[src/rtl/imem_arbiter_if.sv]
// Bus bundle between the fetch stage, the program loader, the arbiter and the
// single-port instruction memory.
interface imem_arbiter_if #(
  parameter int unsigned ADDR_WIDTH = 10,
  parameter int unsigned DATA_WIDTH = 64
);
  logic                  fetch_req;
  logic [ADDR_WIDTH-1:0] fetch_addr;
  logic                  fetch_gnt;
  logic                  fetch_rvalid;
  logic [DATA_WIDTH-1:0] fetch_rdata;

  logic                  load_req;
  logic [ADDR_WIDTH-1:0] load_addr;
  logic [DATA_WIDTH-1:0] load_wdata;
  logic                  load_lock;
  logic                  load_gnt;

  logic                  mem_en;
  logic                  mem_we;
  logic [ADDR_WIDTH-1:0] mem_addr;
  logic [DATA_WIDTH-1:0] mem_wdata;
  logic [DATA_WIDTH-1:0] mem_rdata;

  modport slave (
    input  fetch_req, fetch_addr,
    output fetch_gnt, fetch_rvalid, fetch_rdata,
    input  load_req, load_addr, load_wdata, load_lock,
    output load_gnt,
    output mem_en, mem_we, mem_addr, mem_wdata,
    input  mem_rdata
  );

  modport master (
    output fetch_req, fetch_addr,
    input  fetch_gnt, fetch_rvalid, fetch_rdata,
    output load_req, load_addr, load_wdata, load_lock,
    input  load_gnt,
    input  mem_en, mem_we, mem_addr, mem_wdata,
    output mem_rdata
  );
endinterface

[src/rtl/imem_arbiter.sv]
// Fetch-priority arbiter for the shared instruction memory port, with loader
// starvation guard and a burst lock for multi-word loader writes.
module imem_arbiter #(
    parameter int unsigned ADDR_WIDTH   = 10,
    parameter int unsigned DATA_WIDTH   = 64,
    parameter int unsigned STARVE_LIMIT = 4
) (
    input logic          clk,
    input logic          rst_n,
    imem_arbiter_if.slave bus
);

    typedef enum logic {ARB, BURST} state_t;

    state_t                state;
    logic [3:0]            starve_cnt;
    logic                  rvalid_q;
    logic                  fetch_gnt;
    logic                  load_gnt;
    logic                  starved;
    logic [ADDR_WIDTH-1:0] sel_addr;
    logic [DATA_WIDTH-1:0] sel_wdata;

    assign starved = (starve_cnt == 4'(STARVE_LIMIT));

    // Grants are held low while reset is asserted, independent of state.
    always_comb begin
        fetch_gnt = 1'b0;
        load_gnt  = 1'b0;
        if (rst_n) begin
            if (state == BURST) begin
                load_gnt = bus.load_req;
            end else if (bus.load_req && (!bus.fetch_req || starved)) begin
                load_gnt = 1'b1;
            end else begin
                fetch_gnt = bus.fetch_req;
            end
        end
    end

    assign sel_addr  = load_gnt ? bus.load_addr : bus.fetch_addr;
    assign sel_wdata = bus.load_wdata;

    assign bus.fetch_gnt    = fetch_gnt;
    assign bus.load_gnt     = load_gnt;
    assign bus.mem_en       = fetch_gnt | load_gnt;
    assign bus.mem_we       = load_gnt;
    assign bus.mem_addr     = sel_addr;
    assign bus.mem_wdata    = sel_wdata;
    assign bus.fetch_rvalid = rvalid_q;
    assign bus.fetch_rdata  = bus.mem_rdata;

    always_ff @(posedge clk or negedge rst_n) begin
        if (!rst_n) begin
            state      <= ARB;
            starve_cnt <= '0;
            rvalid_q   <= 1'b0;
        end else begin
            rvalid_q <= bus.fetch_req && fetch_gnt;
            if (load_gnt) begin
                starve_cnt <= '0;
                // load_lock only matters on a granted beat; it picks the next state.
                state      <= bus.load_lock ? BURST : ARB;
            end else if (bus.load_req && !starved) begin
                starve_cnt <= starve_cnt + 4'd1;
            end
        end
    end

endmodule

[src/flat_wrapper.sv]
// flat-port wrapper written by rule: the top's interface ports become plain ports
module imem_arbiter_flat 
#(
    parameter int unsigned ADDR_WIDTH   = 10,
    parameter int unsigned DATA_WIDTH   = 64,
    parameter int unsigned STARVE_LIMIT = 4
)
  (clk, rst_n, bus_fetch_req, bus_fetch_addr, bus_fetch_gnt, bus_fetch_rvalid, bus_fetch_rdata, bus_load_req, bus_load_addr, bus_load_wdata, bus_load_lock, bus_load_gnt, bus_mem_en, bus_mem_we, bus_mem_addr, bus_mem_wdata, bus_mem_rdata);
  imem_arbiter_if #(.ADDR_WIDTH(ADDR_WIDTH), .DATA_WIDTH(DATA_WIDTH)) bus_i ();
  input logic clk;
  input logic rst_n;
  input wire logic [$bits(bus_i.fetch_req)-1:0] bus_fetch_req;
  input wire logic [$bits(bus_i.fetch_addr)-1:0] bus_fetch_addr;
  output wire logic [$bits(bus_i.fetch_gnt)-1:0] bus_fetch_gnt;
  output wire logic [$bits(bus_i.fetch_rvalid)-1:0] bus_fetch_rvalid;
  output wire logic [$bits(bus_i.fetch_rdata)-1:0] bus_fetch_rdata;
  input wire logic [$bits(bus_i.load_req)-1:0] bus_load_req;
  input wire logic [$bits(bus_i.load_addr)-1:0] bus_load_addr;
  input wire logic [$bits(bus_i.load_wdata)-1:0] bus_load_wdata;
  input wire logic [$bits(bus_i.load_lock)-1:0] bus_load_lock;
  output wire logic [$bits(bus_i.load_gnt)-1:0] bus_load_gnt;
  output wire logic [$bits(bus_i.mem_en)-1:0] bus_mem_en;
  output wire logic [$bits(bus_i.mem_we)-1:0] bus_mem_we;
  output wire logic [$bits(bus_i.mem_addr)-1:0] bus_mem_addr;
  output wire logic [$bits(bus_i.mem_wdata)-1:0] bus_mem_wdata;
  input wire logic [$bits(bus_i.mem_rdata)-1:0] bus_mem_rdata;
  assign bus_i.fetch_req = bus_fetch_req;
  assign bus_i.fetch_addr = bus_fetch_addr;
  assign bus_fetch_gnt = bus_i.fetch_gnt;
  assign bus_fetch_rvalid = bus_i.fetch_rvalid;
  assign bus_fetch_rdata = bus_i.fetch_rdata;
  assign bus_i.load_req = bus_load_req;
  assign bus_i.load_addr = bus_load_addr;
  assign bus_i.load_wdata = bus_load_wdata;
  assign bus_i.load_lock = bus_load_lock;
  assign bus_load_gnt = bus_i.load_gnt;
  assign bus_mem_en = bus_i.mem_en;
  assign bus_mem_we = bus_i.mem_we;
  assign bus_mem_addr = bus_i.mem_addr;
  assign bus_mem_wdata = bus_i.mem_wdata;
  assign bus_i.mem_rdata = bus_mem_rdata;
  imem_arbiter #(.ADDR_WIDTH(ADDR_WIDTH), .DATA_WIDTH(DATA_WIDTH), .STARVE_LIMIT(STARVE_LIMIT)) u_core (.clk(clk), .rst_n(rst_n), .bus(bus_i));
endmodule
[config.mk]
export PLATFORM = asap7
export DESIGN_NAME = imem_arbiter_flat
export DESIGN_NICKNAME = d
export VERILOG_FILES = /design/src/rtl/imem_arbiter_if.sv /design/src/rtl/imem_arbiter.sv /design/src/flat_wrapper.sv
export SDC_FILE = /design/constraint.sdc
export NUM_CORES = 1
export LEC_CHECK = 0
export BUFFER_PORTS_ARGS = -buffer_cell BUFx2_ASAP7_75t_R
export CAP_MARGIN = 20
export CORE_ASPECT_RATIO = 1.25
export CORE_MARGIN = 1
export CORE_UTILIZATION = 27
export CORNER = BC
export DETAILED_ROUTE_END_ITERATION = 12
export HOLD_SLACK_MARGIN = 2.0
export PLACE_DENSITY_LB_ADDON = 0.1
export SLEW_MARGIN = 20
export SYNTH_ARGS = -nofsm -noshare
export SYNTH_HDL_FRONTEND = slang
export SYNTH_SLANG_ARGS = --single-unit
[constraint.sdc]
# times in ps, capacitances in fF
create_clock -name clk -period 147 [get_ports clk]
set_input_delay 29.4 -clock clk [delete_from_list [all_inputs] [get_ports clk]]
set_output_delay 29.4 -clock clk [all_outputs]
set_load 10 [all_outputs]
==> results.sh <==
export IMPL_status="finished, violations left"
export IMPL_violations_in_the_final_reports="negative setup slack"
export IMPL_max_cap_viol_count=0
export IMPL_slowest_delay_ps=52
export IMPL_cp_num_buf_inv=2
export IMPL_finalNetCount=309
export IMPL_avgViaCountPerCell=6.27
export IMPL_timing_hold_ws_ps=13.6
export IMPL_finalHoldViolCount=0
export IMPL_global_route_overflow_total=0
export IMPL_cp_max_fo=11
export IMPL_num_antenna_cells=0
export IMPL_yosys_warnings=1
export IMPL_path_class="register to output port"
export IMPL_critical_path_arrival_ps=172
export IMPL_start_util_pct=27.7
export IMPL_clockRootBuffer="BUFx2"
export IMPL_postLayoutSetupSlackWorst_ps=-54.2
export IMPL_detailedRoute_firstIterationViolations=26
export IMPL_yosysSeqAreaShare_pct=10.7
export IMPL_groute_usage_overall_pct=4.81
export IMPL_fill_cell_total_of_the_finished_layout=349
export IMPL_dr_wl_m3_um=181
export IMPL_dpl_cell_count=220
export IMPL_tritoncts_clock_tree="done"
export IMPL_async_reset_ff_share_pct=100
export IMPL_timing_slew_headroom_pct=88.8
export IMPL_cpLargestDelayFamily="flip-flops"
export IMPL_synth_area_leaders="BUFx2 46%, DFFASRHQNx1 11%, AND3x1 8.6%"
export IMPL_fmax_mhz=4970
export IMPL_critical_path_top_cell_by_count="BUFx6f"
export IMPL_dieArea_sq_um=118
export IMPL_power_density_nw_per_um2=31500
export IMPL_post_synth_top_count_cell="BUFx2"
export IMPL_synthDominantAreaCellType="BUFx2"
export IMPL_setup_tns_ps=-705
export IMPL_critical_path_required_ps=118
export IMPL_dr_wl_m4_um=63
export IMPL_grt_pass1_wl_um=694
export IMPL_synthesis_area_sq_um=21.3
export IMPL_cp_end_kind="output port"
export IMPL_netlist_top_cells_count="133 x BUFx2, 21 x AND3x1, 12 x OA21x2"
export IMPL_ys_seq_elements=6
export IMPL_detailedPlacementHpwl_um=394
export IMPL_cp_start_kind="register"
export IMPL_drc_errors=0
export IMPL_synth_area_per_cell_sq_um=0.0958
export IMPL_floorplan_die_width_um=9.94
export IMPL_share_of_post_route_cells_with_drive_strength_above_1_pct=68.8
export IMPL_layout_cells_non_filler=226
export IMPL_critPathSlowestCell="DFFASRHQNx1"
export IMPL_syn2layout_area_growth_pct=-6.79
export IMPL_post_layout_minimum_cycle_time_ps=201
export IMPL_grt_setup_unrepaired="yes"
export IMPL_fin_crit_sh_pct=137
export IMPL_synthCells=222
export IMPL_cts_clk_slew_worst_paths_ps=10
export IMPL_final_max_slew_viol_count=0
export IMPL_postPlaceCellArea_sq_um=18.0
export IMPL_synth_top_cell_area_share_pct=45.6
export IMPL_route_detailed_wl_per_inst_um=2.19
export IMPL_clock_sink_count=6
export IMPL_power_leakage_uw=0.0113
export IMPL_clock_skew_final_ps=1.00
export IMPL_clk_latency_ps=27
export IMPL_drt_antenna_violating_nets=0
export IMPL_core_area_sq_um=76.6
export IMPL_cts_buffers=3
export IMPL_die_h_um=11.9
export IMPL_wl_m2_um=155
export IMPL_vias_in_the_first_global_route=1309
export IMPL_top_level_ports=296
export IMPL_totalWireLength_um=494
export IMPL_gp_congestion=0.528
export IMPL_buffer_ports_inserted=39
export IMPL_finish_instance_area_sq_um=19.8
export IMPL_worst_slew_pin_slew_ps=35.7
export IMPL_synth_flop_cell="DFFASRHQNx1"
export IMPL_synth_cell_type_count=25
export IMPL_grt_max_degree=13
export IMPL_clk_path_buf_depth=2
export IMPL_route_vias_total=1416
export IMPL_drt_pre_antenna_iters=3
export IMPL_vdd_drop_max_v=0.00417
export IMPL_timing_final_setup_violations=14
export IMPL_worst_hold_path_type="primary input to async pin"
export IMPL_cp_cell_sequence="NAND2x2, OR3x1, BUFx6f, AO221x2, BUFx6f"
export IMPL_ctsHtreeMaxLevel=1
export IMPL_core_rowCount=36
## metal layers
layer  track usage, %  vias to the layer above  part of all wire, %
M7              0.301                        -                 0.61
M6               2.38                        2                  3.2
M5               3.93                       58                   15
M4               2.03                      198                   13
M3               8.16                       83                   37
M2               8.33                      601                   31
M1                  -                      474                    -
## final timing paths
check,start,end,slack [ps],cells past startpoint
max reg2reg,u_core.starve_cnt[0],u_core.starve_cnt[1],0.2,4
min reg2reg,u_core.starve_cnt[3],u_core.starve_cnt[0],71,3
min in group clk,bus_load_lock,u_core.state,27,3
min,rst_n,u_core.bus.fetch_rvalid,14,2
max in group asynchronous,rst_n,u_core.starve_cnt[1],119,2
max,u_core.starve_cnt[1],bus_mem_addr[9],-54,5
## timing repair
action | 4_1_cts | 5_1_grt
hold buffers | 0 | 0
cloned | 1 | 0
setup endpoints to repair | 14 | 17
resized for setup | 47 | 0
setup buffers | 3 | 0
endpoints found under the hold margin | 0 | 0
pin swaps | 4 | 1
## power by group
part / total (uW) / leakage [uW] / switching [uW] / internal [uW]
combinational: 472 / 0.0105 / 240 / 231
clock: 50.3 / 0.000130 / 23.2 / 27.1
sequential: 102 / 0.000660 / 22.3 / 79.9
## registers in the layout (all words and copies together), names as in the netlist
| name | flops |
|---|---|
| u_core.starve_cnt | 4 |
| u_core.state | 1 |
| u_core.bus.fetch_rvalid | 1 |
## cell usage in the layout, fill, tap and decap left out, drive strengths merged, types with 4 or more instances in the layout
master      n
AND3       21
AO221      10
BUF        66
DFFASRHQN   6
INV         6
NAND2       4
OA21       12
OA211       4
TIEHI       6
## logic make-up (layout without fill, tap and decap cells)
logic type      count (synthesis)  in the layout  synth area share [%]
compound gates                 36             37                  23.0
buf+inv                       146             72                  51.9
flops                           6              6                  10.7
simple gates                   33             33                  14.2
other cells                     1              6                 0.206
## through the flow
stage | utilization (%) | power [uW] | setup slack, ps
detailed placement | 23.5 | 511 | -36.9
global route | 25.9 | 648 | -60.2
finish | 25.9 | 624 | -54.2
floorplan | - | 735 | -25.9
CTS | 26.0 | 641 | -55.7
global placement | 23.5 | 511 | -35.8
## final cells by class
cell class | count | area [sq um] | area share (%)
Tap cell | 72 | 2.10 | 10.6
Tie cell | 6 | 0.262 | 1.32
Inverter | 6 | 0.335 | 1.69
Timing Repair Buffer | 63 | 6.25 | 31.6
Multi-Input combinational cell | 70 | 8.37 | 42.2
Sequential cell | 6 | 2.27 | 11.5
Clock buffer | 3 | 0.219 | 1.10
No activity file was read; power rests on OpenSTA's default activity.
